--- src/rtl/truth_table_inverter.sv ---
// truth_table_inverter: reverse-lookup scanner for a 4-in/10-out function unit.
// Steps every input code 0..15 onto probe, waits for the unit to settle, then
// compares its response against a latched target word. It reports the lowest
// matching code, the number of matches and a per-code hit map.
//
// state   | meaning
// --------+-------------------------------------------------------------
// IDLE    | waiting for start; probe parked at 0, busy low
// SETTLE  | probe held while the settle down-counter runs to 0
// COMPARE | one cycle: sample resp, record hit, advance or finish
// DONE    | one cycle: done pulse, busy low, results frozen
module truth_table_inverter #(
  parameter int unsigned SETTLE_CYCLES = 2,
  parameter logic [9:0]  CARE_MASK     = 10'b1100111111
) (
  input  logic        clk,
  input  logic        rst_n,
  input  logic        start,
  input  logic        stop_first,
  input  logic [9:0]  target,
  output logic [3:0]  probe,
  input  logic [9:0]  resp,
  output logic        busy,
  output logic        done,
  output logic        found,
  output logic [3:0]  first_idx,
  output logic [4:0]  match_count,
  output logic [15:0] match_map
);

  typedef enum logic [1:0] {
    IDLE    = 2'd0,
    SETTLE  = 2'd1,
    COMPARE = 2'd2,
    DONE    = 2'd3
  } state_t;

  // Loading SETTLE_CYCLES-1 and leaving on zero makes SETTLE last exactly
  // SETTLE_CYCLES cycles.
  localparam logic [3:0] CNT_LOAD = 4'(SETTLE_CYCLES - 1);

  state_t     state;
  logic [3:0] settle_cnt;
  logic [9:0] target_q;
  logic       stop_first_q;
  logic       hit;

  // Masked compare of the live response against the latched target.
  assign hit = ((resp ^ target_q) & CARE_MASK) == 10'd0;

  // Scan sequencer with registered outputs.
  always_ff @(posedge clk or negedge rst_n) begin
    if (!rst_n) begin
      state        <= IDLE;
      settle_cnt   <= 4'd0;
      target_q     <= 10'd0;
      stop_first_q <= 1'b0;
      probe        <= 4'd0;
      busy         <= 1'b0;
      done         <= 1'b0;
      found        <= 1'b0;
      first_idx    <= 4'd0;
      match_count  <= 5'd0;
      match_map    <= 16'd0;
    end else begin
      done <= 1'b0;
      case (state)
        IDLE: begin
          probe <= 4'd0;
          busy  <= 1'b0;
          if (start) begin
            target_q     <= target;
            stop_first_q <= stop_first;
            found        <= 1'b0;
            first_idx    <= 4'd0;
            match_count  <= 5'd0;
            match_map    <= 16'd0;
            busy         <= 1'b1;
            settle_cnt   <= CNT_LOAD;
            state        <= SETTLE;
          end
        end
        SETTLE: begin
          if (settle_cnt == 4'd0) begin
            state <= COMPARE;
          end else begin
            settle_cnt <= settle_cnt - 4'd1;
          end
        end
        COMPARE: begin
          if (hit) begin
            match_map[probe] <= 1'b1;
            match_count      <= match_count + 5'd1;
            if (!found) begin
              first_idx <= probe;
              found     <= 1'b1;
            end
          end
          // probe is left on the last code through DONE; it never wraps.
          if ((hit && stop_first_q) || (probe == 4'd15)) begin
            busy  <= 1'b0;
            done  <= 1'b1;
            state <= DONE;
          end else begin
            probe      <= probe + 4'd1;
            settle_cnt <= CNT_LOAD;
            state      <= SETTLE;
          end
        end
        DONE: begin
          probe <= 4'd0;
          state <= IDLE;
        end
        default: state <= IDLE;
      endcase
    end
  end

endmodule

--- config.mk ---
export PLATFORM = asap7
export DESIGN_NAME = truth_table_inverter
export DESIGN_NICKNAME = d
export VERILOG_FILES = /design/src/rtl/truth_table_inverter.sv
export SDC_FILE = /design/constraint.sdc
export NUM_CORES = 1
export LEC_CHECK = 0
export ABC_AREA = 0
export ABC_CLOCK_PERIOD_IN_PS = 310
export CAP_MARGIN = 20
export CORE_MARGIN = 0.5
export CORE_UTILIZATION = 30
export CORNER = TC
export DETAILED_ROUTE_END_ITERATION = 12
export DONT_BUFFER_PORTS = 1
export PLACE_DENSITY_LB_ADDON = 0.08
export SYNTH_ARGS = -nofsm -noshare
export SYNTH_HDL_FRONTEND = slang
export SYNTH_SLANG_ARGS = --single-unit
--- constraint.sdc ---
# times in ps, capacitances in fF
create_clock -name clk -period 310 [get_ports clk]
set_input_delay 62 -clock clk [delete_from_list [all_inputs] [get_ports clk]]
set_output_delay 62 -clock clk [all_outputs]
set_load 2 [all_outputs]
After elaboration in Yosys (flattened, before gate mapping)
Cells that the tools add are included.

operators by class
  add/subtract/negate cells = 3
  $lt $le $gt $ge = 2
  equal/unequal tests = 11
  mux-type cells = 30
  bitwise logic cells = 2
  reductions and logical operators = 17

operator list
  kind                                                                                  number
  16-bit 2-to-1 mux                                                                     2
  16-bit one-hot mux with 2 select lines                                                1
  4-bit 2-to-1 mux                                                                      7
  16-bit OR                                                                             1
  4-bit one-hot mux with 2 select lines                                                 2
  2-bit != test (second input constant)                                                 7
  4-bit one-hot mux with 3 select lines                                                 1
  10-bit zero test                                                                      1
  5-bit 2-to-1 mux                                                                      2
  5-bit one-hot mux with 2 select lines                                                 1
  10-bit XOR                                                                            1
  2-bit one-hot mux with 4 select lines                                                 1
  2-bit AND reduction                                                                   4
  4-bit AND reduction                                                                   2
  1-bit 2-to-1 mux                                                                      7
  2-bit 2-to-1 mux                                                                      3
  5-bit by 1-bit adder with 5-bit output (second input constant)                        1
  4-bit by 5-bit less-than comparator with 1-bit output (second input constant)         1
  4-bit by 1-bit adder with 4-bit output (second input constant)                        1
  1-bit demux with 4-bit select                                                         1
  2-bit equality test (second input constant)                                           2
  4-bit equality test (second input constant)                                           1
  4-bit by 1-bit greater-or-equal comparator with 1-bit output (second input constant)  1
  4-bit zero test                                                                       1
  other kinds (10)                                                                      13

word-level totals
  register bits = 49
  output and inout bits = 32
  logic and storage cells = 76

Depth between registers and ports, before layout
Gate-level depths: netlist (run 1).

  word-level depth = 7
  mapped depth = 8

Worst setup path before layout (run 1)
OpenSTA, ideal clock, no wires.

  path kind = register to register
  from = reg target_q[0]
  to = reg match_map[7]
  setup time = 28.5 ps
  data arrival time = 222.0 ps
  required time = 281.5 ps
  slack = 59.5 ps
  cell stages (with the launch flop) = 7
  buffers on the path = 1
  period minus slack after synthesis = 250.5 ps
  cell sequence = DFFASRHQNx1 XOR2x1 AND4x2 NAND3x1 BUFx6f OR3x1 AOI21x1

on the way
  longest elaborated chain between the ends = 4

RTL lines
  what                             RTL line  RTL
  from (decl)                      44        logic [9:0] target_q;
  from (signal assigned)           72        target_q <= target;
  10-bit XOR                       49        assign hit = ((resp ^ target_q) & CARE_MASK) == 10'd0;
  10-bit zero test                 49
  2-bit != test (no line)          --
  3-bit AND reduction (no line)    --
  to (signal assigned)             64        match_map <= 16'd0;
  to (signal assigned)             77        match_map <= 16'd0;
  to (signal, indexed assignment)  92        match_map[probe] <= 1'b1;
  to (decl)                        28        output logic [15:0] match_map

No other way between the ends.
A chain may end at the register's enable or synchronous reset.

Worst setup path after layout (run 1)
  from = reg target_q[5]
  to = reg match_map[7]

Same word-level chain as after synthesis.

==> metrics, run 1 <==
run status finished, final reports clean; first-pass detailed-route iteration total 3; sequential area share after synthesis between 40 and 50%; Yosys warnings 1; FF+latch count, synth 47; PD cells about 12000 mW/mm^2; Worst Path Required between 300 and 400 ps; CTS tree built; FMAX between 3 and 4 GHz; number of global-route vias before repair between 2000 and 2500; Mapped Cells around 250; final hold vios 0; RSZ-0062 raised after global routing false; Buffers on Ports 0; die width ~12 um; worst-case clock buffer depth 2; crit path time final around 280 ps; H-tree levels 2; nets 317; Congestion Overflow GR 0; initial core utilization between 30% and 40%; WS Path Type flip-flop to flip-flop; first-pass GRT wire length 1116 um; total negative slack 0 ps; CP Max Fanout 18; slew of the pin with the lowest slew margin 209.4 ps; Pleak 26.30 nW; HP Class primary input to flip-flop; area grow syn2layout 11.63%; cell taking the most area after synthesis DFFASRHQNx1; ant diodes 0; ratio of cells with drive above 1 in the final layout around 15%; Clock Skew ~3.6 ps; HPWL Detailed about 500 um; FP Rows 40; largest net degree at the start of global routing 48; Yosys cell types 31; Clock Sinks 47; top-area cell type share of the netlist area around half; Max stage delay on crit path around 70 ps; cell area after synthesis between 30 and 40 um^2; dpl ws roughly 34 ps; Placer Congestion between 0.5 and 0.6; crit-path cells XOR2x1 -> AND4x2 -> NAND3x1 -> BUFx6f -> OR3x1 -> AOI21x1; Clk Latency, worst-skew pair around 58 ps; critical path's top delay family simple AND/OR/NAND/NOR gates; DRT iter0 DRCs 30; WL/cell between 1.5 and 2 um; post-route ant nets 0; endpoints failing setup 0; Worst Setup End Kind flip-flop; Max Cap Viol 0; drt total wl ~700 um; Period Utilization, post-route roughly nine tenths; Final Worst Setup Slack 34.95 ps; Fillers 605; startpoint types flip-flop; Vias per Instance between 6 and 7; peak supply drop roughly 4.5 mV; die area between 100 and 150 um^2; Critical Path AT 314 ps; Die Y 11.99 um; root buffer cell BUFx4; drt drc 0; slowest stage cell on the critical path DFFASRHQNx1; Critical path buffers and inverters 1; clock-pin transition on the worst setup and hold timing paths between 20 and 30 ps; post-CTS sizing 0; CTS buffer count 5; Core Box Area 117.8 um^2; via count approximately 2300; gr usage total under 10%; Final Slew Violations 0; Syn Area/Cell about 0.15 um^2; io pins 56; slew margin rel. about a third; synth top area cells DFFASRHQNx1, OR3x1, AOI21x1, AO21x1, INVx1
stage by stage:
step	area, um^2	util [%]	std cells	hold WS [ps]	power (mW)
after floorplan	38.24	-	295	40.84	0.3821
after global placement	39.51	33.54	365	41.64	0.3921
after detailed placement	39.51	33.54	365	41.61	0.3923
after CTS	40.44	34.33	374	3.465	0.5034
after global routing	40.44	34.33	374	0.4620	0.5207
final	40.44	34.33	374	4.880	0.4965
timing repair:
| action | in CTS | in global routing |
|---|---|---|
| hold buffers | 1 | 0 |
| setup buffers | 0 | 0 |
| endpoints found under the hold margin | 47 | 0 |
layout make-up:
type                    count  area [um^2]  area share (%)
flip-flops and latches     47        17.82           44.05
multi-input cells         145        14.90           36.84
well taps                  80        2.333           5.768
tie cells                  47        2.056           5.083
inverters                  39        1.735           4.290
clock buffers               8       0.8602           2.127
repair buffers              8       0.7436           1.839
layout by cell type (no fill, tap or decap), types with 2 or more instances in the layout:
master       Yosys  final
AND2x2           6      6
AND3x1           5      5
AND3x2           2      2
AND4x2           2      2
AO21x1          19     19
AO32x2           3      3
AOI21x1         17     17
BUFx2            7      3
BUFx3            4      6
BUFx4            0      5
DFFASRHQNx1     47     47
INVx1           38     38
NAND2x1         15     15
NOR2x1          13     13
OA211x2          3      3
OA21x2           6      6
OAI21x1          8      8
OR2x2            5      5
OR3x1           23     23
OR4x1            2      2
TIEHIx1          1     47
XOR2x1           8      8
synth_stat cells (all sizes together):
| cell | count |
|---|---|
| OR4 | 2 |
| NAND2 | 15 |
| OR2 | 5 |
| AO32 | 3 |
| TIEHI | 1 |
| NOR2 | 13 |
| XOR2 | 8 |
| OA21 | 6 |
| AOI211 | 1 |
| OAI22 | 1 |
| OA211 | 3 |
| OR5 | 1 |
| AO21 | 20 |
| OAI21 | 8 |
| OR3 | 23 |
| AO221 | 1 |
| NAND3 | 1 |
| AOI21 | 17 |
| AND4 | 3 |
| DFFASRHQN | 47 |
| AND2 | 6 |
| INV | 39 |
| AND3 | 7 |
| BUF | 17 |
| AND5 | 1 |
where the power goes:
| group | total, mW | switching [mW] | internal [mW] | leakage [nW] |
|---|---|---|---|---|
| logic | 0.199 | 0.118 | 0.0817 | 18.3 |
| clock network | 0.107 | 0.0574 | 0.0492 | 1.04 |
| registers | 0.190 | 0.0303 | 0.160 | 7.00 |
| total | 0.496 | 0.205 | 0.291 | 26.3 |
cell families (layout without fill, tap and decap cells):
group | Yosys count | in the layout | share of synthesized area, %
buf+inv | 56 | 55 | 9.577
compound gates | 60 | 60 | 17.95
simple gates | 77 | 77 | 19.32
flops | 47 | 47 | 49.18
other cells | 1 | 47 | 0.1207
xor+xnor | 8 | 8 | 3.863
state kept, by name (all words and copies together), names as in the netlist:
signal        count
stop_first_q      1
found             1
busy              1
done              1
first_idx         4
settle_cnt        4
match_map        16
probe             4
target_q          8
match_count       5
state             2
worst paths after layout:
kind,startpoint,endpoint,slack (ps),depth (start not counted)
worst max-delay path,target_q[5],match_map[7],35,6
worst min-delay path,target[1],target_q[1],5,1
worst max register to register,target_q[5],match_map[7],35,6
worst min register to register,first_idx[1],first_idx[1],55,1
max in group asynchronous,rst_n,match_count[1],227,1
min in group asynchronous,rst_n,match_map[11],39,1
metal layers:
layer / vias to the layer above / track usage (%) / wire length, um
M7: - / 0 / 0
M6: 0 / 0 / 0
M5: 0 / 2.077 / 29
M4: 34 / 2.148 / 44
M3: 103 / 10.89 / 318
M2: 1295 / 14.91 / 304
M1: 838 / - / -
(Power assumes the default switching activity.)
==> inputs of run 2 (changes only) <==
SETUP_SLACK_MARGIN = 50.0   (was not set)
==> run 2 against run 1 <==
  * Power increased by 5.1%
  * Flip-flop and latch count unchanged
  * Utilization rose by 1.2 points
  * Global-route usage grew 0.18 points
  * Largest power group unchanged
==> metrics, run 2 (same netlist as run 1, synthesis figures left out) <==
nets 330 (+4.1%); total negative slack 0 ps (unchanged); clock-pin transition on the worst setup and hold timing paths 27 ps (about the same); sw power 0.2127 mW (+3.6%); PD cells 12450 mW/mm^2 (+1.5%); Worst Path Required 364 ps (+14 ps); Pint 0.3090 mW (+6.1%); CTS tree built; Clock Skew 3.381 ps (-0.1722 ps); Final Slew Violations 0 (unchanged); Die Y 11.99 um (unchanged); via count 2310 (+1.8%); Clk Latency, worst-skew pair 57 ps (about the same); slew margin rel. 34.83% (+0.27 points); most frequent cells in the layout DFFASRHQNx1, TIEHIx1, INVx1, OR3x1, AO21x1; max FFs per register 16 (unchanged); min-delay src target[0]; Reg-to-Reg End probe[0]; ant diodes 0 (unchanged); die width 11.99 um (unchanged); Critical Path AT 314 ps (about the same); Vias per Instance 5.969 (-1.7%); HPWL Detailed 498.3 um (unchanged); CP Max Fanout 11 (-7); hold path endpoint target_q[0]; crit path time final 260.4 ps (-14.60 ps); HP Class primary input to flip-flop; peak supply drop 5.255 mV (+17%); root buffer cell BUFx4; first-pass detailed-route iteration total 2 (-1); first-pass GRT wire length 1153 um (+3.3%); endpoints failing setup 0 (unchanged); Comb power frac 43.4% (+3.2 points); drt total wl 724 um (+3.9%); largest net degree at the start of global routing 48 (unchanged); initial core utilization 30.75% (unchanged); Max Cap Viol 0 (unchanged); Congestion Overflow GR 0 (unchanged); die area 143.7 um^2 (unchanged); FMAX 3.840 GHz (+5.6%); switch share 40.77% (-0.59 points); WHS Path Cells 1 (unchanged); io pins 56 (unchanged); CTS buffer count 5 (unchanged); dpl ws 33.66 ps (unchanged); Core Box Area 117.8 um^2 (unchanged); Pleak 28.64 nW (+8.9%); drt drc 0 (unchanged); RSZ-0062 raised after global routing true; startpoint types flip-flop; Clock Sinks 47 (unchanged); Most flops, register match_map; H-tree levels 2 (unchanged); FP Rows 40 (unchanged); gr usage total 6.246% (+0.18 points); final hold vios 0 (unchanged); WS Path Type flip-flop to flip-flop; Period Utilization, post-route 84.01% (-4.7 points); power share of the sequential group 36.1% (-2.3 points); Final Worst Setup Slack 49.56 ps (+14.60 ps); share of power burned in the clock network 20.5% (-1.0 points); WL/cell 1.871 um (+0.38%); run status finished, final reports clean; Worst Setup End Kind flip-flop; Buffers on Ports 0 (unchanged); Largest regs match_map: 16 flops, target_q: 8 flops, match_count: 5 flops; slew of the pin with the lowest slew margin 208.5 ps (-0.8732 ps); reg2reg start target_q[1]; DRT iter0 DRCs 29 (-3.3%); R2R depth 6 (unchanged); ratio of cells with drive above 1 in the final layout 19.54% (+4.2 points); post-route ant nets 0 (unchanged); Placer Congestion 0.5071 (unchanged); number of global-route vias before repair 2203 (+3.3%); area grow syn2layout 15.61%; worst-case clock buffer depth 2 (unchanged); slack of the worst reg-to-reg path 50 ps (+15 ps); Fillers 611 (+0.99%)
## run 2: how the worst max path moves through the flow
stage                      from             to  slack [ps]  cells past startpoint
finish              target_q[1]       probe[0]          50                      6
CTS                 target_q[2]  settle_cnt[1]          48                      5
detailed placement  target_q[5]   match_map[3]          34                      6
global route        target_q[2]  match_map[13]          43                      6
floorplan           target_q[0]   match_map[7]          59                      6
global placement    target_q[5]   match_map[7]          34                      6
## run 2: worst max-delay path, stage by stage (launching register included)
cell and delay, ps:
DFFASRHQNx1 69, XOR2x1 26, AND4x2 48, AND3x4 41, BUFx3 23, NAND2x1 8
AO32x2 38
## run 2: per-layer routing
metal | track usage [%] | wire length, um | up-vias | part of all wire [%]
M1 | - | - | 861 | -
M2 | 15.25 | 315 | 1312 | 44
M3 | 11.47 | 336 | 103 | 46
M4 | 2.148 | 44 | 34 | 6.1
M5 | 1.965 | 28 | 0 | 3.9
M6 | 0 | 0 | 0 | 0
M7 | 0 | 0 | - | 0
## run 2: area by class of cell
type                    instances  area [um^2]  share of cell area (%)
flip-flops and latches         47        17.82                   42.53
multi-input cells             145        15.13                   36.13
well taps                      80        2.333                   5.569
tie cells                      47        2.056                   4.908
repair buffers                 21        1.939                   4.629
inverters                      39        1.750                   4.177
clock buffers                   8       0.8602                   2.054
## run 2: repair_timing
action / CTS / global route
setup buffers: 11 / 0
cloned: 1 / 1
gates resized for setup: 5 / 2
setup endpoints to repair: 26 / 30
pin swaps: 3 / 9
hold buffers: 1 / 0
hold endpoints to repair: 47 / 0
## run 2: power by group through the flow
stage          logic [mW]  clock network, mW  registers [mW]
5_1_grt             0.241              0.115           0.191
3_5_place_dp        0.197                  0           0.195
3_3_place_gp        0.197                  0           0.195
6_report            0.226              0.107           0.188
2_1_floorplan       0.196                  0           0.187
4_1_cts             0.229              0.110           0.188
## run 2: through the flow
| stage | power, mW | util (%) | hold slack, ps | instance area [um^2] | instances |
|---|---|---|---|---|---|
| 3_3_place_gp | 0.3921 | 33.54 | 41.64 | 39.51 | 365 |
| 2_1_floorplan | 0.3821 | - | 40.84 | 38.24 | 295 |
| 4_1_cts | 0.5278 | 35.47 | 3.448 | 41.79 | 386 |
| 6_report | 0.5217 | 35.56 | 4.490 | 41.89 | 387 |
| 3_5_place_dp | 0.3923 | 33.54 | 41.61 | 39.51 | 365 |
| 5_1_grt | 0.5466 | 35.56 | 0.4343 | 41.89 | 387 |
==> inputs of run 3 (changes only) <==
ABC_CLOCK_PERIOD_IN_PS = 263   (was 310)
clock period = 263 ps   (was 310 ps; I/O delays follow)
==> run 3 against run 2 <==
  * Critical path depth shrank 1
  * Routed wire length up 6.4%
  * Sequential power up 15%
  * Register-to-register slack lost 47 ps
  * Flip-flop and latch count stayed put
  * Via count up 8.4%
  * Critical path type unchanged
  * Critical endpoint is now match_count[4]
  * Largest cell class unchanged
==> metrics, run 3 (same netlist as run 1, synthesis figures left out) <==
slew margin rel. 24.38% (-10 points); run status finished, final reports clean; Final Slew Violations 0 (unchanged); Period Utilization, post-route 99.13% (+15 points); Die Y 11.99 um (unchanged); Inst Count DP 377 (+3.3%); Clock Skew 3.895 ps (+0.5142 ps); peak supply drop 6.482 mV (+23%); post-route ant nets 0 (unchanged); CTS tree built; switch share 39.98% (-0.79 points); die area 143.7 um^2 (unchanged); Worst Setup End Kind flip-flop; initial core utilization 30.75% (unchanged); Pint 0.4088 mW (+32%); HPWL Detailed 503.8 um (+1.1%); Congestion Overflow GR 0 (unchanged); Largest regs match_map: 16 flops, target_q: 8 flops, match_count: 5 flops; Most flops, register match_map; crit-path cells XOR2x1 -> AND4x2 -> AND5x1 -> AND4x1 -> AO21x2; Placed Area 40.85 um^2 (+3.4%); H-tree levels 2 (unchanged); ratio of cells with drive above 1 in the final layout 29.46% (+9.9 points); startpoint types flip-flop; CTS buffer count 5 (unchanged); drt drc 0 (unchanged); share of power burned in the clock network 18.3% (-2.2 points); Core Box Area 117.8 um^2 (unchanged); first-pass GRT wire length 1217 um (+5.6%); post-route insts no fill 416 (+7.5%); Pleak 33.90 nW (+18%); via count 2503 (+8.4%); number of global-route vias before repair 2441 (+11%); Final Instance Area 45.05 um^2 (+7.6%); endpoints failing setup 0 (unchanged); drt total wl 770 um (+6.4%); clock-pin transition on the worst setup and hold timing paths 27 ps (about the same); PD cells 15120 mW/mm^2 (+21%); Placer Congestion 0.5019 (-1.0%); Critical Path AT 304 ps (-10 ps); most frequent cells in the layout DFFASRHQNx1, TIEHIx1, BUFx3, INVx1, OR3x1; final core occ 38.24% (+2.7 points); RSZ-0062 raised after global routing true; crit path time final 260.7 ps (+0.2798 ps); gr usage total 6.653% (+0.41 points); WS Path Type flip-flop to flip-flop; power share of the sequential group 31.8% (-4.3 points); CP Max Fanout 5 (-6); Buffers on Ports 0 (unchanged); Max Cap Viol 0 (unchanged); slowest stage cell on the critical path DFFASRHQNx1; worst-case clock buffer depth 2 (unchanged); ant diodes 0 (unchanged); DRT iter0 DRCs 46 (+59%); root buffer cell BUFx4; Critical path buffers and inverters 0 (-1); FP Rows 40 (unchanged); largest net degree at the start of global routing 48 (unchanged); Worst Path Required 306 ps (-58 ps); slew of the pin with the lowest slew margin 242.0 ps (+33.45 ps); Design Power 0.6811 mW (+31%); max FFs per register 16 (unchanged); HP Class primary input to flip-flop; Vias per Instance 6.017 (+0.80%); Clock Sinks 47 (unchanged); critical path's top delay family simple AND/OR/NAND/NOR gates; area grow syn2layout 24.35%; WL/cell 1.851 um (-1.1%); final hold vios 0 (unchanged); Comb power frac 49.9% (+6.5 points); first-pass detailed-route iteration total 2 (unchanged); io pins 56 (unchanged); nets 359 (+8.8%); Max stage delay on crit path 69 ps (about the same); Clk Latency, worst-skew pair 58 ps (about the same); die width 11.99 um (unchanged); FMAX 3.835 GHz (-0.11%); sw power 0.2723 mW (+28%)
-- run 3: cell types whose count changed in the layout (fill, tap and decap cells not counted), sizes merged --
| cell | delta |
|---|---|
| BUF | +28 |
| AND3 | +1 |
-- run 3: worst paths after layout --
path	start	slack, ps	to	depth (start not counted)
worst max-delay path	target_q[1]	2	match_count[4]	5
worst min-delay path	start	5	settle_cnt[3]	2
worst max register to register	target_q[1]	2	match_count[4]	5
worst min register to register	match_map[12]	57	match_map[12]	1
max in group asynchronous	rst_n	179	probe[2]	1
min in group asynchronous	rst_n	20	settle_cnt[0]	1
-- run 3: power by group through the flow --
stage | sequential, mW | combinational (mW) | clock (mW)
4_1_cts | 0.217 | 0.323 | 0.129
5_1_grt | 0.219 | 0.359 | 0.134
3_5_place_dp | 0.225 | 0.271 | 0
6_report | 0.217 | 0.340 | 0.125
2_1_floorplan | 0.220 | 0.235 | 0
3_3_place_gp | 0.224 | 0.271 | 0
-- run 3: timing repair --
action | in CTS | in global routing
hold buffers | 9 | 0
resized for setup | 13 | 7
cloned | 2 | 2
pin swaps | 10 | 4
setup endpoints to repair | 52 | 52
hold endpoints to repair | 55 | 0
setup buffers | 16 | 2
-- run 3: through the flow --
| step | TNS [ps] | hold slack (ps) | setup WS (ps) |
|---|---|---|---|
| global route | -66.76 | 3.056 | -5.319 |
| detailed placement | 0 | 32.81 | 0.5496 |
| finish | 0 | 4.909 | 2.275 |
| CTS | 0 | 3.894 | 4.165 |
| global placement | 0 | 32.90 | 1.021 |
| floorplan | 0 | 31.44 | 15.96 |
-- run 3: cell type report --
cell class              count  area (um^2)
well taps                  80        2.333
fillers                   622        72.75
flip-flops and latches     47        17.82
tie cells                  47        2.056
inverters                  39        1.823
clock buffers               8       0.8602
multi-input cells         146        15.64
repair buffers             49        4.520
-- run 3: layer usage --
metal  routed length [um]  GRT usage (%)  vias up  share of wire [%]
M1                      -              -      922                  -
M2                    308          14.70     1433                 40
M3                    376          13.05      112                 49
M4                     57          2.692       36                7.4
M5                     27          2.245        0                3.5
M6                      0              0        0                  0
M7                      0              0        -                  0
